File: config.mk
export PLATFORM = ihp-sg13g2
export DESIGN_NAME = uart_tx_arbiter
export DESIGN_NICKNAME = d
export VERILOG_FILES = /design/src/rtl/uart_pkg.sv /design/src/rtl/uart_rr_pick.sv /design/src/rtl/uart_tx_arbiter.sv
export SDC_FILE = /design/constraint.sdc
export NUM_CORES = 1
export LEC_CHECK = 0
export ABC_CLOCK_PERIOD_IN_PS = 2000
export BUFFER_PORTS_ARGS = -buffer_cell sg13g2_buf_2
export CORE_UTILIZATION = 53
export DETAILED_ROUTE_END_ITERATION = 10
export PLACE_DENSITY = 0.82
export REMOVE_ABC_BUFFERS = 1
export SETUP_SLACK_MARGIN = 0.2
export SLEW_MARGIN = 10
export SYNTH_ARGS = -nofsm -noshare
export SYNTH_HDL_FRONTEND = slang
export SYNTH_SLANG_ARGS = --single-unit
File: constraint.sdc
create_clock -name clk -period 2 [get_ports clk]
set_input_delay 0.6 -clock clk [delete_from_list [all_inputs] [get_ports clk]]
set_output_delay 0.6 -clock clk [all_outputs]
set_load 0.05 [all_outputs]
File: src/rtl/uart_pkg.sv
// Shared UART definitions: arbiter state encoding plus the frame constants
// common to the rx/tx blocks.
package uart_pkg;

  localparam int UART_DATA_BITS  = 8;
  localparam int UART_START_BITS = 1;
  localparam int UART_STOP_BITS  = 1;
  localparam int UART_FRAME_BITS = UART_START_BITS + UART_DATA_BITS + UART_STOP_BITS;

  localparam logic [2:0] ST_IDLE_ENC      = 3'd0;
  localparam logic [2:0] ST_LOCK_ENC      = 3'd1;
  localparam logic [2:0] ST_START_ENC     = 3'd2;
  localparam logic [2:0] ST_BUSY_WAIT_ENC = 3'd3;
  localparam logic [2:0] ST_DONE_WAIT_ENC = 3'd4;

  typedef enum logic [2:0] {
    ST_IDLE      = ST_IDLE_ENC,
    ST_LOCK      = ST_LOCK_ENC,
    ST_START     = ST_START_ENC,
    ST_BUSY_WAIT = ST_BUSY_WAIT_ENC,
    ST_DONE_WAIT = ST_DONE_WAIT_ENC
  } arb_state_e;

  // Index wrap for a search that starts below n and advances by less than n.
  function automatic int wrap_idx(input int idx, input int n);
    return (idx >= n) ? idx - n : idx;
  endfunction

endpackage

File: src/rtl/uart_rr_pick.sv
// Combinational round-robin picker: first set request at or after ptr, with wrap.
module uart_rr_pick
  import uart_pkg::*;
#(
  parameter int NUM_REQ = 4,
  parameter int PTR_W   = $clog2(NUM_REQ)
) (
  input  logic [NUM_REQ-1:0] req,
  input  logic [PTR_W-1:0]   ptr,
  output logic [NUM_REQ-1:0] winner,
  output logic               any,
  output logic [PTR_W-1:0]   idx
);

  logic [PTR_W-1:0] cand;

  always_comb begin
    winner = '0;
    any    = 1'b0;
    idx    = '0;
    cand   = '0;
    for (int k = 0; k < NUM_REQ; k++) begin
      cand = PTR_W'(wrap_idx(int'(ptr) + k, NUM_REQ));
      if (!any && req[cand]) begin
        any          = 1'b1;
        winner[cand] = 1'b1;
        idx          = cand;
      end
    end
  end

endmodule

File: src/rtl/uart_tx_arbiter.sv
// Round-robin arbiter sharing one UART byte transmitter; a grant is held for a
// whole message and dropped early only by the inter-byte gap timeout.
module uart_tx_arbiter
  import uart_pkg::*;
#(
  parameter int NUM_REQ     = 4,
  parameter int GAP_TIMEOUT = 50000
) (
  input  logic                      clk,
  input  logic                      rst_n,
  input  logic [NUM_REQ-1:0]        req_valid,
  input  logic [8*NUM_REQ-1:0]      req_data,
  input  logic [NUM_REQ-1:0]        req_last,
  output logic [NUM_REQ-1:0]        req_ready,
  output logic [NUM_REQ-1:0]        grant,
  output logic                      tx_start,
  output logic [UART_DATA_BITS-1:0] tx_data,
  input  logic                      tx_busy,
  output logic                      gap_err
);

  localparam int PTR_W = $clog2(NUM_REQ);
  localparam int GAP_W = $clog2(GAP_TIMEOUT + 1);
  localparam logic [GAP_W-1:0] GAP_LAST = GAP_W'(GAP_TIMEOUT - 1);

  arb_state_e                state_q, state_d;
  logic [PTR_W-1:0]          ptr_q, ptr_d, owner_q, owner_d;
  logic [PTR_W-1:0]          pick_idx, sel_idx;
  logic [NUM_REQ-1:0]        grant_q, grant_d, pick_onehot, ready_c;
  logic                      pick_any, accept;
  logic                      last_q, last_d, gap_err_q, gap_err_d;
  logic [UART_DATA_BITS-1:0] tx_data_q, tx_data_d;
  logic [GAP_W-1:0]          gap_q, gap_d;

  uart_rr_pick #(
    .NUM_REQ(NUM_REQ),
    .PTR_W  (PTR_W)
  ) u_pick (
    .req   (req_valid),
    .ptr   (ptr_q),
    .winner(pick_onehot),
    .any   (pick_any),
    .idx   (pick_idx)
  );

  function automatic logic [PTR_W-1:0] ptr_after(input logic [PTR_W-1:0] o);
    if (o == PTR_W'(NUM_REQ - 1)) return '0;
    return o + 1'b1;
  endfunction

  always_comb begin
    state_d   = state_q;
    ptr_d     = ptr_q;
    owner_d   = owner_q;
    grant_d   = grant_q;
    tx_data_d = tx_data_q;
    last_d    = last_q;
    gap_d     = gap_q;
    gap_err_d = 1'b0;
    ready_c   = '0;
    accept    = 1'b0;
    sel_idx   = (state_q == ST_IDLE) ? pick_idx : owner_q;

    case (state_q)
      ST_IDLE: begin
        if (pick_any && !tx_busy) begin
          ready_c = pick_onehot;
          accept  = 1'b1;
          owner_d = pick_idx;
          grant_d = pick_onehot;
          state_d = ST_START;
        end
      end
      ST_START:     state_d = ST_BUSY_WAIT;
      ST_BUSY_WAIT: if (tx_busy) state_d = ST_DONE_WAIT;
      ST_DONE_WAIT: begin
        if (!tx_busy) begin
          if (last_q) begin
            ptr_d   = ptr_after(owner_q);
            grant_d = '0;
            state_d = ST_IDLE;
          end else begin
            gap_d   = '0;
            state_d = ST_LOCK;
          end
        end
      end
      ST_LOCK: begin
        if (req_valid[owner_q] && !tx_busy) begin
          ready_c[owner_q] = 1'b1;
          accept           = 1'b1;
          state_d          = ST_START;
        end else begin
          if (gap_q != '1) gap_d = gap_q + 1'b1;
          // gap_q counts completed idle cycles; this one brings it to the limit
          if (gap_q >= GAP_LAST) begin
            gap_err_d = 1'b1;
            ptr_d     = ptr_after(owner_q);
            grant_d   = '0;
            state_d   = ST_IDLE;
          end
        end
      end
      default: state_d = ST_IDLE;
    endcase

    if (accept) begin
      tx_data_d = req_data[{sel_idx, 3'b000} +: UART_DATA_BITS];
      last_d    = req_last[sel_idx];
    end
  end

  always_ff @(posedge clk or negedge rst_n) begin
    if (!rst_n) begin
      state_q   <= ST_IDLE;
      ptr_q     <= '0;
      owner_q   <= '0;
      grant_q   <= '0;
      tx_data_q <= '0;
      last_q    <= 1'b0;
      gap_q     <= '0;
      gap_err_q <= 1'b0;
    end else begin
      state_q   <= state_d;
      ptr_q     <= ptr_d;
      owner_q   <= owner_d;
      grant_q   <= grant_d;
      tx_data_q <= tx_data_d;
      last_q    <= last_d;
      gap_q     <= gap_d;
      gap_err_q <= gap_err_d;
    end
  end

  // Ready is combinational from state, so it is forced low while reset is held.
  assign req_ready = ready_c & {NUM_REQ{rst_n}};
  assign grant     = grant_q;
  assign tx_start  = (state_q == ST_START);
  assign tx_data   = tx_data_q;
  assign gap_err   = gap_err_q;

endmodule

==> results of run 1 <==
==> per-layer routing <==
metal | vias up | global-route usage (%) | part of all wire (%) | wire length [um]
Metal1 | 1657 | - | - | -
Metal2 | 1580 | 23.94 | 53 | 7161
Metal3 | 197 | 13.92 | 39 | 5251
Metal4 | 0 | 0.4954 | 8.1 | 1093
Metal5 | - | 0 | 0 | 0
==> kinds of logic after synthesis <==
group	after synthesis	synth area share, %
multiplexers	13	4.877
AO/OA/AOI/OAI	105	22.41
XOR/XNOR	1	0.2767
flip-flops	37	34.56
buffers and inverters	67	11.00
AND/OR/NAND/NOR	149	26.88
==> repair_timing <==
| action | in CTS | in global routing |
|---|---|---|
| setup endpoints to repair | 4 | 15 |
| setup buffers | 25 | 14 |
| resized for setup | 24 | 31 |
| pin swaps | 12 | 20 |
| hold buffers | 0 | 0 |
==> metrics by stage <==
step	setup TNS, ps	setup WS (ps)	std cells
after CTS	0	5.054	499
final	-1339	-231.7	513
after floorplan	-751.5	-297.2	345
after global placement	-18.20	-10.80	462
after detailed placement	-334.0	-128.3	462
after global routing	-2431	-298.4	513
==> Yosys cell counts <==
| cell | instances |
|---|---|
| inv_2 | 1 |
| dfrbpq_1 | 37 |
| nor2_1 | 29 |
| nor2_2 | 1 |
| o21ai_1 | 31 |
| or2_1 | 2 |
| nand4_1 | 11 |
| a21o_1 | 14 |
| nand2_1 | 17 |
| nor3_2 | 1 |
| nand3_1 | 12 |
| buf_2 | 7 |
| nand2_2 | 1 |
| buf_8 | 6 |
| buf_1 | 7 |
| nor4_1 | 4 |
| nand3b_1 | 3 |
| and3_1 | 4 |
| nor4_2 | 2 |
| a221oi_1 | 29 |
| and4_1 | 7 |
| xor2_1 | 1 |
| or3_1 | 4 |
| nor3_1 | 21 |
| nand2b_1 | 7 |
| and2_1 | 18 |
| buf_4 | 7 |
| nor2b_1 | 5 |
| mux4_1 | 1 |
| a21oi_1 | 23 |
| inv_1 | 39 |
| mux2_1 | 12 |
| a22oi_1 | 8 |
==> cell type report <==
class                           instances  area, um^2
Clock inverter                          3       16.33
Fill cell                             434        2635
Multi-Input combinational cell        268        2928
Sequential cell                        37        1813
Clock buffer                            9       130.6
Timing Repair Buffer                  156        1598
Inverter                               40       223.2
==> sequential cells by signal (all words and copies together) (netlist names) <==
register,flops
gap_err,1
gap_q,16
grant,4
last_q,1
owner_q,2
ptr_q,2
state_q,3
tx_data,8
==> worst max-delay path: cells and delay by family <==
kind / cells / cell delay (ps)
AOI/OAI and AO/OA: 1 / 110
buffers and inverters: 3 / 300
and+or+nand+nor: 3 / 390
muxes: 1 / 230
==> how the worst max path moves through the flow <==
stage	startpoint	endpoint	slack, ps
6_report	req_valid[2]	req_ready[1]	-230
5_1_grt	req_valid[1]	req_ready[1]	-300
4_1_cts	req_valid[2]	req_ready[1]	5
3_5_place_dp	req_valid[2]	req_ready[2]	-130
3_3_place_gp	req_valid[2]	req_ready[2]	-10
2_1_floorplan	req_valid[2]	req_ready[1]	-300
==> power by group <==
group          internal [uW]  switching [uW]
clock network            169             167
logic                    727            1110
registers               1350             144
total                   2250            1420
==> key figures, run 1 <==
Outcome
  • Status: complete, but fails checks
  • Violated checks: negative setup slack

Critical path
  • CP Class: in -> out
  • Arr. time, crit path: 1630 ps
  • R2R cell count: 20
  • CP cell instances: buf_16, mux4_1, nand4_1, buf_1, nor2_2, nand2_1, a21oi_2, buf_8
  • RR Startpoint: state_q[0]
  • Crit. End Element: output port
  • Worst stage delay on the critical path: 230 ps
  • R2R Setup Slk: -160 ps
  • CP startpoint kind: input port
  • FF-to-FF End: owner_q[1]
  • Critical path's slowest cell: mux4_1
  • Req. time, crit path: 1400 ps
  • Critical path fanouts, max: 3

Hold path
  • Hold Path Sink: tx_data[0]
  • Hold_sp: tx_data[0]
  • Worst hold stages: 2
  • Worst hold path class: reg -> reg

CTS
  • Latest clock arrival within the worst-skew pair: 220 ps
  • H-Tree Depth: 3
  • Root buffer cell: buf_4
  • Clock sink total: 37
  • CTS tree: done
  • Reg clk slew, reported paths: 40 ps
  • Clock Path Buffers: 2
  • CTS Buf Count: 9

Floorplan
  • Starting density of the core: 56.14%
  • Die Wd: 134.5 um
  • Die area: 18090 um^2
  • Die Y: 134.5 um
  • Row cnt: 25
  • I/O pin cnt: 61
  • Core Footprint: 9344 um^2
  • Tapcells: 0

STA
  • Fin crit share: 111.6%
  • Clock period minus worst slack: 2232 ps
  • Hold WS: 292.5 ps
  • Final number of max-transition violations: 0
  • Tightest Pin Transition: 479.6 ps
  • Final Hold Viols: 0
  • Max-fanout violation count: 0
  • Setup WS post-layout: -231.7 ps
  • RSZ-0062 raised after global routing: yes
  • Clk_skew: 3.910 ps
  • # setup viols final: 14
  • FMAX: 448.1 MHz
  • Worst relative slew slack: 80.87%

Drt
  • Routed wire length: 13510 um
  • Post-route DRC: 0
  • 1st-iter DRT viols: 389
  • 1st-pass router iterations: 5
  • Mean routed wirelength per cell: 26.33 um
  • Vias: 3434
  • Antenna Nets Post-Route: 0
  • Routed vias/inst: 6.694

Global route
  • Pin count of the biggest net entering global routing: 9
  • Total Routing Usage GR: 9.279%
  • First-pass GRT wire length: 19090 um
  • Vias in the first global route: 3148
  • Initial antenna violation count: 0
  • GRT overflow: 0

Layout
  • Finished Core Util: 71.81%
  • Final Cell Area: 6710 um^2
  • Most common cell after layout, fill and taps aside: buf_1
  • Final-stage net count: 555
  • Synth-to-Final Area Change: 27.91%
  • Commonest cells after routing, fill and taps aside: buf_1 (82), buf_2 (58), inv_1 (40)
  • Share of cells above drive strength 1: 21.05%
  • N_diodes: 0

Placement
  • Placer Congestion: 0.5052
  • I/O Buffers: 60
  • Post-DP HPWL: 9062 um
  • DP Area: 5851 um^2

Synthesis
  • Syn Area/Cell: 14.10 um^2
  • Post-Syn Area: 5245 um^2
  • Area contributors post-synth: dfrbpq_1 (35%), a221oi_1 (8.0%), o21ai_1 (5.4%)
  • Distinct cells, synth: 33
  • Seq/Total Area, Yosys: 34.56%
  • Synth area leader: dfrbpq_1
  • Yosys warning count: 1
  • Post-synthesis register bit count: 37
  • Syn Inst Count: 372
  • Top cell type's share of synthesized area: 34.56%

Power and ir drop
  • Pwr/cell area: 547.6 nW/um^2
  • Leakage power: 0.2105 uW
  • Power Total: 3674 uW
  • Worst IR Drop VDD: 6.308 mV

Flow run
  • Maxcap violations: 0
Power figures use the tool's default switching activity.
==> run 2: changes to the inputs <==
Settings changed: CORE_UTILIZATION 53 to 57, PLACE_DENSITY 0.82 to 0.87.
==> run 2 against run 1 <==
Compared with the run above:
- the run still ends with negative setup slack unresolved
- combinational power is essentially flat
- hold slack gained 14 ps
- clock power grew 3%
- first-iteration DRC count shrank 14%
- flip-flop and latch count is the same
- critical endpoint unchanged
- power is essentially flat
- clock skew grew 2.0 ps
- utilization grew 0.48 points
- count of clock-buffer cells in the layout is the same
- sequential power is essentially flat
- sequential share of layout area grew 0.79 points
==> key figures, run 2 (synthesis gave the netlist of run 1 again) <==
Outcome
  • Status: complete, but fails checks
  • Violated checks: negative setup slack

Power and ir drop
  • Leakage power: 0.2055 uW
  • Clock power frac: 9.4%
  • Logic pwr share: 49.2%
  • Register share of total power: 41.4%
  • Power Total: 3676 uW
  • Int Power: 2225 uW
  • Pwr/cell area: 563.4 nW/um^2
  • Sw frac: 39.46%
  • P_sw: 1451 uW
  • Worst IR Drop VDD: 5.492 mV

Drt
  • Routed wire length: 13800 um
  • Routed vias/inst: 6.945
  • Post-route DRC: 0
  • Mean routed wirelength per cell: 27.99 um
  • Vias: 3424
  • Antenna Nets Post-Route: 0
  • 1st-iter DRT viols: 336
  • 1st-pass router iterations: 5

Critical path
  • R2R cell count: 19
  • Req. time, crit path: 1400 ps
  • RR Startpoint: state_q[2]
  • CP startpoint: req_valid[2]
  • CP startpoint kind: input port
  • R2R Setup Slk: 90 ps
  • Crit. End Element: output port
  • Crit path to: req_ready[1]
  • FF-to-FF End: owner_q[1]
  • Arr. time, crit path: 1450 ps
  • CP Class: in -> out
  • Critical path fanouts, max: 3

CTS
  • Root buffer cell: buf_4
  • Clock Path Buffers: 2
  • Reg clk slew, reported paths: 40 ps
  • Latest clock arrival within the worst-skew pair: 230 ps
  • CTS Buf Count: 9
  • Clock sink total: 37
  • Cts hold-fix bufs: 0
  • CTS tree: done
  • H-Tree Depth: 3

Hold path
  • Worst hold path class: reg -> reg

Layout
  • Flip-flop count of the largest register after layout: 16
  • Commonest cells after routing, fill and taps aside: buf_2 (61), buf_1 (61), inv_1 (41)
  • Share of cells above drive strength 1: 20.89%
  • FILL cells: 402
  • Final-stage net count: 535
  • Final non-filler cell total: 493
  • Largest reg by FF count: gap_q
  • N_diodes: 0
  • Synth-to-Final Area Change: 24.39%

STA
  • Setup WS post-layout: -53.97 ps
  • RSZ-0062 raised after global routing: yes
  • Final Hold Viols: 0
  • Clock period minus worst slack: 2054 ps
  • Max-fanout violation count: 0
  • Tightest Pin Transition: 478.0 ps
  • Clk_skew: 5.886 ps
  • Worst relative slew slack: 80.94%
  • Final number of max-transition violations: 0
  • Fin crit share: 102.7%
  • # setup viols final: 5
  • FMAX: 486.9 MHz

Global route
  • Pin count of the biggest net entering global routing: 9
  • GRT overflow: 0
  • Vias in the first global route: 3113
  • First-pass GRT wire length: 20100 um
  • Initial antenna violation count: 0
  • Total Routing Usage GR: 10.26%

Floorplan
  • Starting density of the core: 58.11%
  • Tapcells: 0
  • Die Y: 130.9 um
  • Core Footprint: 9027 um^2
  • I/O pin cnt: 61
  • Die area: 17140 um^2
  • Die Wd: 130.9 um
  • Row cnt: 25

Placement
  • I/O Buffers: 60
  • Placed Cells: 462
  • Placer Congestion: 0.4954
  • Post-DP HPWL: 9640 um

Flow run
  • Maxcap violations: 0
run 2: changes by cell type in the layout (fill, tap and decap cells not counted), moves of 3 or more:
cell,change
nand2_2,+3
nor2_2,-5
buf_1,-21
buf_2,+3
nand2_1,-3
nor2_1,+5
run 2: power groups by stage:
stage	clock (uW)	combinational, uW	sequential, uW
global placement	0	1530	1510
CTS	350	1660	1510
finish	347	1810	1520
detailed placement	0	1600	1520
global route	377	1940	1540
floorplan	0	874	1680
run 2: worst min path at each step:
stage / startpoint / end / slack [ps] / cells after the start
global route: grant[3] / grant[3] / 320 / 2
detailed placement: grant[2] / grant[2] / 300 / 2
global placement: grant[0] / grant[0] / 290 / 2
finish: grant[3] / grant[3] / 310 / 2
CTS: grant[1] / grant[1] / 310 / 2
floorplan: gap_q[14] / gap_q[14] / 280 / 2
run 2: area by class of cell:
cell class,instances,area [um^2],area share (%)
Clock buffer,9,130.6,2.002
Inverter,40,221.4,3.393
Timing Repair Buffer,136,1435,22.00
Clock inverter,3,16.33,0.2503
Multi-Input combinational cell,268,2907,44.55
Sequential cell,37,1814,27.81
run 2: per-stage QoR:
stage                     setup WS [ps]  TNS, ps  utilization (%)  cell area, um^2  hold slack [ps]
after CTS                         3.813        0            69.65             6287            307.0
final                            -53.97   -134.2            72.28             6525            306.2
after detailed placement         -96.74   -342.5            64.78             5848            300.0
after global routing             -92.93   -458.0            72.28             6525            323.5
after global placement           -4.159   -7.885            64.78             5848            286.2
after floorplan                  -297.2   -751.5                -             4888            280.3
run 2: per-layer routing:
metal	global-route usage (%)	vias up	wire length [um]
Metal3	14.40	206	5441
Metal4	0.3858	2	1152
Metal1	-	1624	-
Metal5	0	-	2
Metal2	28.19	1592	7201
run 2: timing repair:
action / 4_1_cts / 5_1_grt
setup buffers: 17 / 2
gates resized for setup: 22 / 30
hold endpoints to repair: 0 / 0
pin swaps: 9 / 8
endpoints found under the setup margin: 4 / 7
run 2: critical path: stages:
cell     delay, ps
buf_16          50
mux4_1         200
nand4_1        170
nor2_2         130
nand2_2         90
a21oi_2         90
buf_8          110
==> run 3: changes to the inputs <==
Settings changed: CORE_UTILIZATION 57 to 56, SYNTH_HIERARCHICAL set to 1.
==> run 3 against run 2 <==
Compared with the run above:
- the run still ends with negative setup slack unresolved
- final cell count decreased by 21%
- highest routed layer unchanged
- synthesized cell count decreased by 24%
- hold slack got worse by 4.4 ps
- power decreased by 4.8%
- routed wire length decreased by 23%
==> key figures, run 3 <==
Layout
  • Commonest cells after routing, fill and taps aside: buf_2 (55), buf_1 (40), dfrbpq_1 (36)
  • Final non-filler cell total: 389
  • Share of cells above drive strength 1: 25.71%
  • FILL cells: 325
  • Area of the multi-input gates: 2517 um^2
  • N_diodes: 0
  • Synth-to-Final Area Change: 24.87%
  • Final-stage net count: 431
  • Largest reg by FF count: gap_q
  • Flip-flop count of the largest register after layout: 16
  • Most common cell after layout, fill and taps aside: buf_2
  • Sequential cell area: 1814 um^2

Placement
  • Post-DP HPWL: 7627 um
  • I/O Buffers: 60
  • Placed Cells: 369
  • Placer Congestion: 0.5780

Critical path
  • CP startpoint kind: input port
  • Critical path fanouts, max: 5
  • Req. time, crit path: 1400 ps
  • CP Class: in -> out
  • Crit. End Element: output port
  • Arr. time, crit path: 1430 ps
  • CP cell instances: buf_2, nor2b_2, a22oi_1, nor2_2, nand3_1, a21oi_2, buf_8
  • R2R cell count: 9
  • Worst stage delay on the critical path: 190 ps
  • Critical path's slowest cell: a22oi_1

CTS
  • Latest clock arrival within the worst-skew pair: 220 ps
  • Root buffer cell: buf_4
  • Reg clk slew, reported paths: 40 ps
  • CTS Buf Count: 9
  • Clock Path Buffers: 2
  • H-Tree Depth: 3
  • CTS tree: done
  • Clock sink total: 37

Global route
  • Pin count of the biggest net entering global routing: 9
  • GRT overflow: 0
  • First-pass GRT wire length: 16290 um
  • Total Routing Usage GR: 9.353%
  • Initial antenna violation count: 0
  • Vias in the first global route: 2567

Drt
  • Antenna Nets Post-Route: 0
  • Mean routed wirelength per cell: 27.40 um
  • 1st-iter DRT viols: 344
  • Routed vias/inst: 6.684
  • Post-route DRC: 0
  • Routed wire length: 10660 um
  • Vias: 2600
  • 1st-pass router iterations: 4

Synthesis
  • Synth area leader: dfrbpq_1
  • Distinct cells, synth: 35
  • Most common cell in the netlist: dfrbpq_1
  • Top FF cell, synth: dfrbpq_1
  • Area contributors post-synth: dfrbpq_1 (40%), mux2_1 (8.4%), mux4_1 (7.5%)
  • Syn Inst Count: 284
  • Seq/Total Area, Yosys: 39.76%
  • Syn Area/Cell: 16.05 um^2
  • Commonest cells post-synth: dfrbpq_1 (37), nand2_1 (25), o21ai_1 (25), inv_1 (24), nor2_1 (24)
  • Post-synthesis register bit count: 37
  • Top cell type's share of synthesized area: 39.76%
  • Yosys warning count: 4
  • Post-Syn Area: 4560 um^2

Power and ir drop
  • Sw frac: 34.78%
  • Logic pwr share: 45.3%
  • Int Power: 2282 uW
  • P_sw: 1217 uW
  • Pwr/cell area: 614.5 nW/um^2
  • Register share of total power: 45.2%
  • Worst IR Drop VDD: 5.662 mV
  • Clock power frac: 9.5%
  • Leakage power: 0.1761 uW

STA
  • Worst relative slew slack: 88.75%
  • Fin crit share: 101.5%
  • Final number of max-transition violations: 0
  • Setup WS post-layout: -29.87 ps
  • Clk_skew: 7.862 ps
  • Max-fanout violation count: 0
  • FMAX: 492.6 MHz
  • Tightest Pin Transition: 282.1 ps
  • Final Hold Viols: 0
  • Clock period minus worst slack: 2030 ps
  • # setup viols final: 2
  • Hold WS: 301.8 ps
  • RSZ-0062 raised after global routing: yes

Floorplan
  • Core Footprint: 7804 um^2
  • Starting density of the core: 58.43%
  • Tapcells: 0
  • Die Wd: 125.2 um
  • I/O pin cnt: 61
  • Die area: 15680 um^2
  • Row cnt: 23
  • Die Y: 125.2 um

Flow run
  • Maxcap violations: 0

Outcome
  • Violated checks: negative setup slack
  • Status: complete, but fails checks

Hold path
  • Worst hold stages: 2
  • Worst hold path class: reg -> reg
[run 3: through the flow]
stage | total power, uW | instance area (um^2) | utilization [%] | TNS (ps) | worst slack [ps]
final | 3499 | 5694 | 72.96 | -58.79 | -29.87
after global routing | 3688 | 5694 | 72.96 | -221.9 | -67.94
after CTS | 3435 | 5590 | 71.63 | 0 | 22.71
after detailed placement | 3072 | 5231 | 67.03 | -290.2 | -93.00
after global placement | 3023 | 5231 | 67.03 | 0 | 12.35
after floorplan | 2644 | 4405 | - | -572.2 | -144.1
[run 3: area by class of cell]
type	instances	share of cell area, %
inverter	25	2.613
multi-input combinational	211	44.20
timing repair buffer	104	18.74
clock inverter	3	0.2868
sequential	37	31.87
clock buffer	9	2.294
[run 3: path summary, 6_finish.rpt]
check	start	endpoint	slack [ps]
min in group asynchronous	rst_n	tx_data[7]	580
setup / recovery	tx_busy	req_ready[3]	-30
max in group asynchronous	rst_n	grant[0]	680
setup reg to reg	ptr_q[1]	tx_data[4]	410
hold reg to reg	grant[2]	grant[2]	300
hold / removal	grant[2]	grant[2]	300
[run 3: power by group through the flow]
stage	sequential (uW)	combinational [uW]	clock, uW
after CTS	1570	1520	344
after global routing	1610	1700	377
after detailed placement	1580	1490	0
after floorplan	1740	903	0
after global placement	1570	1450	0
final	1580	1590	332
[run 3: cell families (layout without fill, tap and decap cells)]
group                  count (synthesis)  after routing  share of synthesized area, %
AND/OR/NAND/NOR                      115            115                         23.28
AO/OA/AOI/OAI                         65             65                         14.36
flip-flops                            37             37                         39.76
buffers and inverters                 36            141                         6.407
multiplexers                          30             30                         15.88
XOR/XNOR                               1              1                        0.3184
[run 3: repair_timing]
item / CTS / global route
setup buffers: 4 / 4
pin swaps: 8 / 9
gates resized for setup: 28 / 9
setup endpoints to repair: 4 / 4
hold buffers: 0 / 0
[run 3: worst max-delay path, delay by kind of cell]
family / cells / cell delay [ps]
AOI/OAI and AO/OA: 2 / 300
and+or+nand+nor: 3 / 310
buffers and inverters: 2 / 210
[run 3: per-layer routing]
metal | global-route usage (%) | vias up | part of all wire, % | wire [um]
Metal4 | 0.3349 | 5 | 9.3 | 992
Metal3 | 14.46 | 179 | 43 | 4575
Metal5 | 0 | - | 0.52 | 55
Metal1 | - | 1274 | - | -
Metal2 | 23.84 | 1142 | 47 | 5035
